## src/rtl/mem_arbiter.sv

```systemverilog
// mem_arbiter: shares one cache/ram port between instruction fetch and
// load/store. Each access holds m_addr for LAT cycles (ACCESS). Read data is
// captured at the end of the last ACCESS cycle. The granted port then receives
// a one-cycle ack (DONE).
//
// Ports:
//   clk, reset              - clock; synchronous active-high reset
//   i_req/i_addr            - instruction read request (held until i_ack)
//   i_rdata/i_ack           - registered instruction data, completion pulse
//   d_req/d_we/d_addr/d_wdata - data request (held until d_ack)
//   d_rdata/d_ack           - registered load data, completion pulse
//   m_addr/m_we/m_wdata     - registered address/data and write strobe to memory
//   m_rdata                 - combinational read data from memory
//   busy                    - high in ACCESS and DONE
//
// Build option: define MEM_ARB_RR_EN for round-robin priority on simultaneous
// requests. Otherwise the data port always wins.
module mem_arbiter #(
  parameter int unsigned AW  = 16,
  parameter int unsigned DW  = 32,
  parameter int unsigned LAT = 2
) (
  input  logic          clk,
  input  logic          reset,
  input  logic          i_req,
  input  logic [AW-1:0] i_addr,
  output logic [DW-1:0] i_rdata,
  output logic          i_ack,
  input  logic          d_req,
  input  logic          d_we,
  input  logic [AW-1:0] d_addr,
  input  logic [DW-1:0] d_wdata,
  output logic [DW-1:0] d_rdata,
  output logic          d_ack,
  output logic [AW-1:0] m_addr,
  output logic          m_we,
  output logic [DW-1:0] m_wdata,
  input  logic [DW-1:0] m_rdata,
  output logic          busy
);

  typedef enum logic [1:0] {IDLE, ACCESS, DONE} state_e;

  localparam logic [3:0] CNT_INIT = 4'(LAT - 1);

  state_e        state_q, state_d;
  logic [3:0]    cnt_q, cnt_d;
  logic          gnt_d_q, gnt_d_d;   // 1: data port owns the access in flight
  logic          we_q, we_d;
  logic [AW-1:0] m_addr_q, m_addr_d;
  logic [DW-1:0] m_wdata_q, m_wdata_d;
  logic [DW-1:0] i_rdata_q, i_rdata_d;
  logic [DW-1:0] d_rdata_q, d_rdata_d;
  logic          pick_d;

`ifdef MEM_ARB_RR_EN
  logic last_d_q, last_d_d;          // 1: most recent grant went to data port

  // Under contention the port that was not granted last wins.
  always_comb pick_d = d_req && (!i_req || !last_d_q);
`else
  always_comb pick_d = d_req;
`endif

  always_comb begin
    state_d   = state_q;
    cnt_d     = cnt_q;
    gnt_d_d   = gnt_d_q;
    we_d      = we_q;
    m_addr_d  = m_addr_q;
    m_wdata_d = m_wdata_q;
    i_rdata_d = i_rdata_q;
    d_rdata_d = d_rdata_q;
`ifdef MEM_ARB_RR_EN
    last_d_d  = last_d_q;
`endif
    unique case (state_q)
      IDLE: begin
        if (i_req || d_req) begin
          gnt_d_d  = pick_d;
          we_d     = pick_d && d_we;
          m_addr_d = pick_d ? d_addr : i_addr;
          if (pick_d && d_we) m_wdata_d = d_wdata;
          cnt_d    = CNT_INIT;
          state_d  = ACCESS;
`ifdef MEM_ARB_RR_EN
          last_d_d = pick_d;
`endif
        end
      end
      ACCESS: begin
        if (cnt_q != '0) begin
          cnt_d = cnt_q - 4'd1;
        end else begin
          if (!we_q) begin
            if (gnt_d_q) d_rdata_d = m_rdata;
            else         i_rdata_d = m_rdata;
          end
          state_d = DONE;
        end
      end
      DONE:    state_d = IDLE;
      default: state_d = IDLE;
    endcase
  end

  always_ff @(posedge clk) begin
    if (reset) begin
      state_q   <= IDLE;
      cnt_q     <= '0;
      gnt_d_q   <= 1'b0;
      we_q      <= 1'b0;
      m_addr_q  <= '0;
      m_wdata_q <= '0;
      i_rdata_q <= '0;
      d_rdata_q <= '0;
`ifdef MEM_ARB_RR_EN
      last_d_q  <= 1'b0;
`endif
    end else begin
      state_q   <= state_d;
      cnt_q     <= cnt_d;
      gnt_d_q   <= gnt_d_d;
      we_q      <= we_d;
      m_addr_q  <= m_addr_d;
      m_wdata_q <= m_wdata_d;
      i_rdata_q <= i_rdata_d;
      d_rdata_q <= d_rdata_d;
`ifdef MEM_ARB_RR_EN
      last_d_q  <= last_d_d;
`endif
    end
  end

  // Strobe only in the last ACCESS cycle, so each store produces exactly one write edge.
  assign m_we    = (state_q == ACCESS) && (cnt_q == '0) && we_q;
  assign i_ack   = (state_q == DONE) && !gnt_d_q;
  assign d_ack   = (state_q == DONE) &&  gnt_d_q;
  assign busy    = (state_q != IDLE);
  assign m_addr  = m_addr_q;
  assign m_wdata = m_wdata_q;
  assign i_rdata = i_rdata_q;
  assign d_rdata = d_rdata_q;

endmodule

```

## config.mk

```make
export PLATFORM = asap7
export DESIGN_NAME = mem_arbiter
export DESIGN_NICKNAME = d
export VERILOG_FILES = /design/src/rtl/mem_arbiter.sv
export SDC_FILE = /design/constraint.sdc
export NUM_CORES = 1
export LEC_CHECK = 0
export BUFFER_PORTS_ARGS = -buffer_cell BUFx4_ASAP7_75t_R
export CORE_MARGIN = 0.75
export CORE_UTILIZATION = 50
export CORNER = TC
export DETAILED_ROUTE_END_ITERATION = 10
export PLACE_DENSITY = 0.81
export SLEW_MARGIN = 20
export SYNTH_ARGS = -nofsm -noshare
export SYNTH_HDL_FRONTEND = slang
export SYNTH_SLANG_ARGS = --single-unit
```

## constraint.sdc

```tcl
# times in ps, capacitances in fF
create_clock -name clk -period 360 [get_ports clk]
set_clock_uncertainty 20 [all_clocks]
set_input_delay 18 -clock clk [delete_from_list [all_inputs] [get_ports clk]]
set_output_delay 18 -clock clk [all_outputs]
set_load 0.5 [all_outputs]
```

==> results of run 1 <==
[power by group]
group | leakage, nW | internal [mW] | switching, mW | total (mW)
registers | 26.8 | 0.460 | 0.0215 | 0.481
logic | 94.8 | 0.221 | 0.125 | 0.346
clock network | 9.39 | 0.349 | 0.173 | 0.522
total | 131 | 1.03 | 0.320 | 1.35
[Yosys cell counts (2+ instances only)]
library cell  count  area [um^2]
AND2x2            4        0.350
AND3x1            4        0.350
AND5x2            2        0.583
AO21x1            2        0.175
AOI211x1         16         2.80
AOI21x1           2        0.233
AOI221x1          2        0.408
BUFx2            22         1.60
BUFx3             3        0.262
BUFx6f           12         1.75
DFFHQNx1        120         35.0
INVx1           136         5.95
NAND2x1          51         4.46
OA211x2         113         13.2
OA21x2            2        0.204
OR2x2            64         5.60
OR4x2             3        0.350
[worst max path at each step]
stage,from,end,slack [ps],depth (start not counted)
global route,cnt_q[0],d_rdata[29],16,5
global placement,cnt_q[0],i_rdata[17],48,4
CTS,cnt_q[0],i_rdata[14],30,5
finish,cnt_q[0],d_rdata[29],23,5
floorplan,cnt_q[0],d_rdata[10],90,5
detailed placement,cnt_q[0],i_rdata[28],44,4
[per-layer routing]
layer	GRT usage	up-vias	routed length, um
M7	0	-	0
M4	0.0582	126	259
M2	0.254	3753	728
M3	0.254	505	1160
M1	-	2883	-
M6	0	0	0
M5	0.0517	0	103
[logic make-up (layout without fill, tap and decap cells)]
kind of cell / Yosys count / after routing / synth area share
buffers and inverters: 174 / 713 / 0.130
flip-flops: 120 / 120 / 0.472
AO/OA/AOI/OAI: 138 / 138 / 0.231
AND/OR/NAND/NOR: 134 / 134 / 0.167
[what timing repair did]
item / 4_1_cts / 5_1_grt
setup endpoints to repair: 0 / 0
hold buffers: 174 / 151
endpoints found under the hold margin: 117 / 53
[flip-flops by register name, summed over array words and instances, names as in the netlist]
signal and cells:
d_rdata 32, i_rdata 32, m_wdata 32, m_addr 16
cnt_q 4, state_q 2, gnt_d_q 1, we_q 1
[worst max-delay path, delay by kind of cell, from the launching register on]
| family | cells | cell delay [ps] |
|---|---|---|
| flops | 1 | 67 |
| buf+inv | 1 | 19 |
| compound gates | 1 | 27 |
| simple gates | 3 | 180 |
[layout make-up]
| class | instances | share of cell area |
|---|---|---|
| clock inverter | 4 | 0.00291 |
| timing repair buffer | 544 | 0.367 |
| clock buffer | 28 | 0.0475 |
| sequential | 120 | 0.279 |
| tap | 88 | 0.0205 |
| multi-input combinational | 272 | 0.235 |
| inverter | 137 | 0.0480 |
[stage by stage]
stage                     instance area [um^2]  std cells
after detailed placement                  95.4        836
final                                      125       1193
after global routing                       125       1193
after global placement                    95.4        836
after CTS                                  114       1042
after floorplan                           74.1        566
==> summary.md, run 1 <==
| Metric | Value |
|---|---|
| Status | completed |
| Area growth syn-to-layout | 69.3% |
| 1st-iter DRT viols | about 140 |
| Synth Warn # | 1 |
| DRT antenna net count | 0 |
| Setup ws final | between 20 and 25 ps |
| CP startpoint kind | flop |
| Tot Pwr | around 1.3 mW |
| Post-CTS Setup Repair Bufs | 0 |
| Placement Setup Slack | 44.0 ps |
| Avg Inst Size Synth | around 0.13 um^2 |
| Root Buffer | BUFx4 |
| Clock Sink Count | 120 |
| Worst-path maximum fanout | 32 |
| Port buffer count | about 220 |
| Post-route setup TNS | 0 ps |
| Overall routing resource usage | 0.126 |
| First-pass GRT wire length | between 2000 and 3000 um |
| Most frequent cells in the layout | BUFx2, BUFx4, INVx1 |
| CP cell instances | AND4x2, AND5x2, OR2x2, OA211x2, BUFx2 |
| HP Start | d_req |
| Filler cells | 460 |
| CTS tree | built |
| P_leak | between 100 and 150 nW |
| Total grt overflow | 0 |
| Worst-Margin Slew | approximately 170 ps |
| Worst path arrival time | 386 ps |
| FF+latch area | 35.0 um^2 |
| Largest net degree at the start of global routing | 66 |
| Max rail drop VDD | 4.75 mV |
| Via Count | 7267 |
| CP peak stage delay | 86 ps |
| Remaining DRCs | 0 |
| Critical Path RT | roughly 410 ps |
| Worst hold margin | 4.65 ps |
| Ys async rst share | 0 |
| Routability cong. | 0.564 |
| Fin crit period | between 300 and 400 ps |
| I/O pin total | between 200 and 250 |
| RR Endpoint | d_rdata[29] |
| Commonest non-fill, non-tap cell in the layout | BUFx2 |
| Max-slew violations | 0 |
| Total of max-cap violations | 0 |
| # diodes | 0 |
| Clk pin slew, worst setup/hold paths | 14 ps |
| Fin. Hold Viols | 0 |
| Multi-input logic area | about 29 um^2 |
| Worst slew margin | 0.476 |
| WHS Endpoint | gnt_d_q |
| Worst-Skew Late Latency | slightly above 80 ps |
| Num rows | 44 |
| Period utilisation layout | 0.937 |
| # nets final | between 1k and 1.5k |
| Maximum level of the CTS H-tree | 4 |
| R2R Setup Slk | about 23 ps |
| Cells after Synth | 566 |
| Final core occ | 0.869 |
| RSZ-0062 raised after global routing | no |
| Sequential fraction of the synthesis area | 0.472 |
| Vias in the first global route | roughly 6.5k |
| Worst Setup End Kind | flop |
| Post-CTS sizing | 0 |
| Largest buffer count on any clock path | 2 |
| Die Y | 13.7 um |
| Crit Path Class | reg2reg |
| Die area | between 150 and 200 um^2 |
| FF-to-FF Start | cnt_q[0] |
| Cts bufs inserted | 17 |
| Share of layout cells above drive strength 1 | 0.694 |
| CORE AREA | 144 um^2 |
| Initial Utilization | 0.513 |
| DP HPWL | 1170 um |
| R2R depth | 5 |
| Synthesized area | ~74 um^2 |
| PD cells | around 11000 nW/um^2 |
| Wire per inst | roughly 1.9 um |
| Flops & latches, synth | 120 |
| Drt first pass iters | 4 |
| Width of the die | 13.7 um |
| F_max | about 3000 MHz |
| Syn Nets | between 600 and 700 |
| Main flop type after synthesis | DFFHQNx1 |
| Cell variety after synth | 25 |
| Hold path cells | 4 |
| Count of final setup violators | 0 |
| Final wirelength | 2250 um |
| Vias per cell | 6.09 |
| Highest-delay cell along the critical path | AND5x2 |
| HP Class | in2reg |
(Power assumes the default switching activity.)
==> inputs of run 2 (changes only) <==
ABC_CLOCK_PERIOD_IN_PS = 360   (was default)
MAX_ROUTING_LAYER = M5   (was default)
==> run 2 against run 1 <==
Effect of this change:
- count of clock-buffer cells in the layout increased by 1
- sequential power about the same
- register-to-register slack gained 2 ps
- final cell count fell by 0.17%
- critical path depth unchanged
- hold slack got worse by 0.42 ps
- first-iteration DRC count down 12%
- combinational power about the same
- critical endpoint is now d_rdata[20]
- largest power group is now registers
==> summary.md, run 2 (synthesized netlist as in run 1, its figures left out) <==
| Metric | Value |
|---|---|
| Status | completed |
| Fin crit period | 336 ps |
| WHS Endpoint | gnt_d_q |
| Largest net degree at the start of global routing | 66 |
| Overall routing resource usage | 0.161 |
| Remaining DRCs | 0 |
| Width of the die | 13.7 um |
| Worst slew margin | 0.474 |
| Logic pwr share | 0.266 |
| Post-route setup TNS | 0 ps |
| 1st-iter DRT viols | 120 |
| RSZ-0062 raised after global routing | no |
| Post-CTS Setup Repair Bufs | 0 |
| Period utilisation layout | 0.932 |
| Clock share of power | 0.365 |
| Drt first pass iters | 4 |
| First-pass GRT wire length | ~3000 um |
| Post-CTS sizing | 0 |
| Setup ws final | about 24 ps |
| Num rows | 44 |
| Vias per cell | 6.22 |
| # nets final | between 1k and 1.5k |
| Crit Path Class | reg2reg |
| Routability cong. | about 0.59 |
| F_max | roughly 3000 MHz |
| Clk pin slew, worst setup/hold paths | between 10 and 15 ps |
| Share of layout cells above drive strength 1 | 0.694 |
| Max rail drop VDD | 4.20 mV |
| Cts bufs inserted | 17 |
| Root Buffer | BUFx4 |
| Total grt overflow | 0 |
| Die Y | 13.7 um |
| Placed Cells | roughly 840 |
| Worst Setup End Kind | flop |
| Internal Power | 0.996 mW |
| Critical Path RT | around 410 ps |
| Switching share of total power | 0.236 |
| Initial Utilization | 0.513 |
| Commonest non-fill, non-tap cell in the layout | BUFx2 |
| P_leak | between 100 and 150 nW |
| FF-to-FF Start | cnt_q[0] |
| Max-slew violations | 0 |
| # diodes | 0 |
| Worst-Margin Slew | between 150 and 200 ps |
| Area growth syn-to-layout | 68.4% |
| CTS tree | built |
| Total of max-cap violations | 0 |
| Count of final setup violators | 0 |
| R2R Setup Slk | between 20 and 25 ps |
| Most frequent cells in the layout | BUFx2, BUFx4, INVx1 |
| RR Endpoint | d_rdata[20] |
| CP startpoint kind | flop |
| Worst-Skew Late Latency | between 80 and 90 ps |
| Wire per inst | 1.90 um |
| Final wirelength | 2260 um |
| Hold buffer count at cts | 175 |
| HP Class | in2reg |
| DP HPWL | roughly 1100 um |
| Worst-path maximum fanout | 32 |
| Fin. Hold Viols | 0 |
| Clock Sink Count | between 100 and 150 |
| DRT antenna net count | 0 |
| PD cells | 10500 nW/um^2 |
| Vias in the first global route | ~6.4k |
| Seq pwr share | 0.369 |
| Placement Setup Slack | between 40 and 50 ps |
| Hold path cells | 4 |
| Worst path arrival time | around 380 ps |
| Die area | about 190 um^2 |
| R2R depth | 5 |
| CORE AREA | between 100 and 150 um^2 |
| Via Count | 7406 |
| I/O pin total | approximately 220 |
| Switching power | between 0.3 and 0.4 mW |
| Filler-free cell count of the finished design | roughly 1.2k |
| Port buffer count | between 200 and 250 |
| HP Start | d_req |
| Largest buffer count on any clock path | 2 |
| Maximum level of the CTS H-tree | 4 |
-- run 2: how the worst max path moves through the flow --
stage / slack, ps / cells after the start / end / start
final: 24 / 5 / d_rdata[20] / cnt_q[0]
after global routing: 16 / 5 / i_rdata[13] / cnt_q[0]
after CTS: 28 / 5 / i_rdata[21] / cnt_q[0]
after detailed placement: 44 / 4 / i_rdata[0] / cnt_q[0]
after global placement: 48 / 4 / i_rdata[17] / cnt_q[0]
after floorplan: 90 / 5 / d_rdata[10] / cnt_q[0]
-- run 2: area by class of cell --
cell class | instances | area [um^2]
timing repair buffer | 543 | 46.0
sequential | 120 | 35.0
clock buffer | 29 | 5.57
multi-input combinational | 272 | 29.5
inverter | 137 | 6.02
clock inverter | 2 | 0.146
fill | 500 | 19.6
tap | 88 | 2.57
-- run 2: critical path: stages, from the launching register on --
cell and delay [ps]:
DFFHQNx1 67, AND4x2 55, AND5x2 89, OR2x2 40, OA211x2 27, BUFx2 19
-- run 2: power groups by stage --
stage,clock network (mW),logic [mW],registers [mW]
6_report,0.476,0.346,0.481
5_1_grt,0.490,0.360,0.483
4_1_cts,0.475,0.299,0.481
3_5_place_dp,0,0.260,0.491
3_3_place_gp,0,0.257,0.491
2_1_floorplan,0,0.164,0.489
-- run 2: per-stage QoR --
step	area, um^2	util	hold slack (ps)	total power, mW
final	125	0.864	4.23	1.30
after global placement	95.4	0.661	38.1	0.748
after CTS	114	0.789	-44.1	1.25
after global routing	125	0.864	0.137	1.33
after detailed placement	95.4	0.661	38.2	0.751
after floorplan	74.1	-	5.75	0.653
-- run 2: per-layer routing --
layer	share of wire	track usage	vias up	wire length, um
M2	0.33	0.256	3864	744
M4	0.11	0.0601	124	246
M3	0.51	0.244	538	1150
M5	0.050	0.0474	0	112
M7	0	-	-	0
M6	0	-	0	0
M1	-	-	2880	-
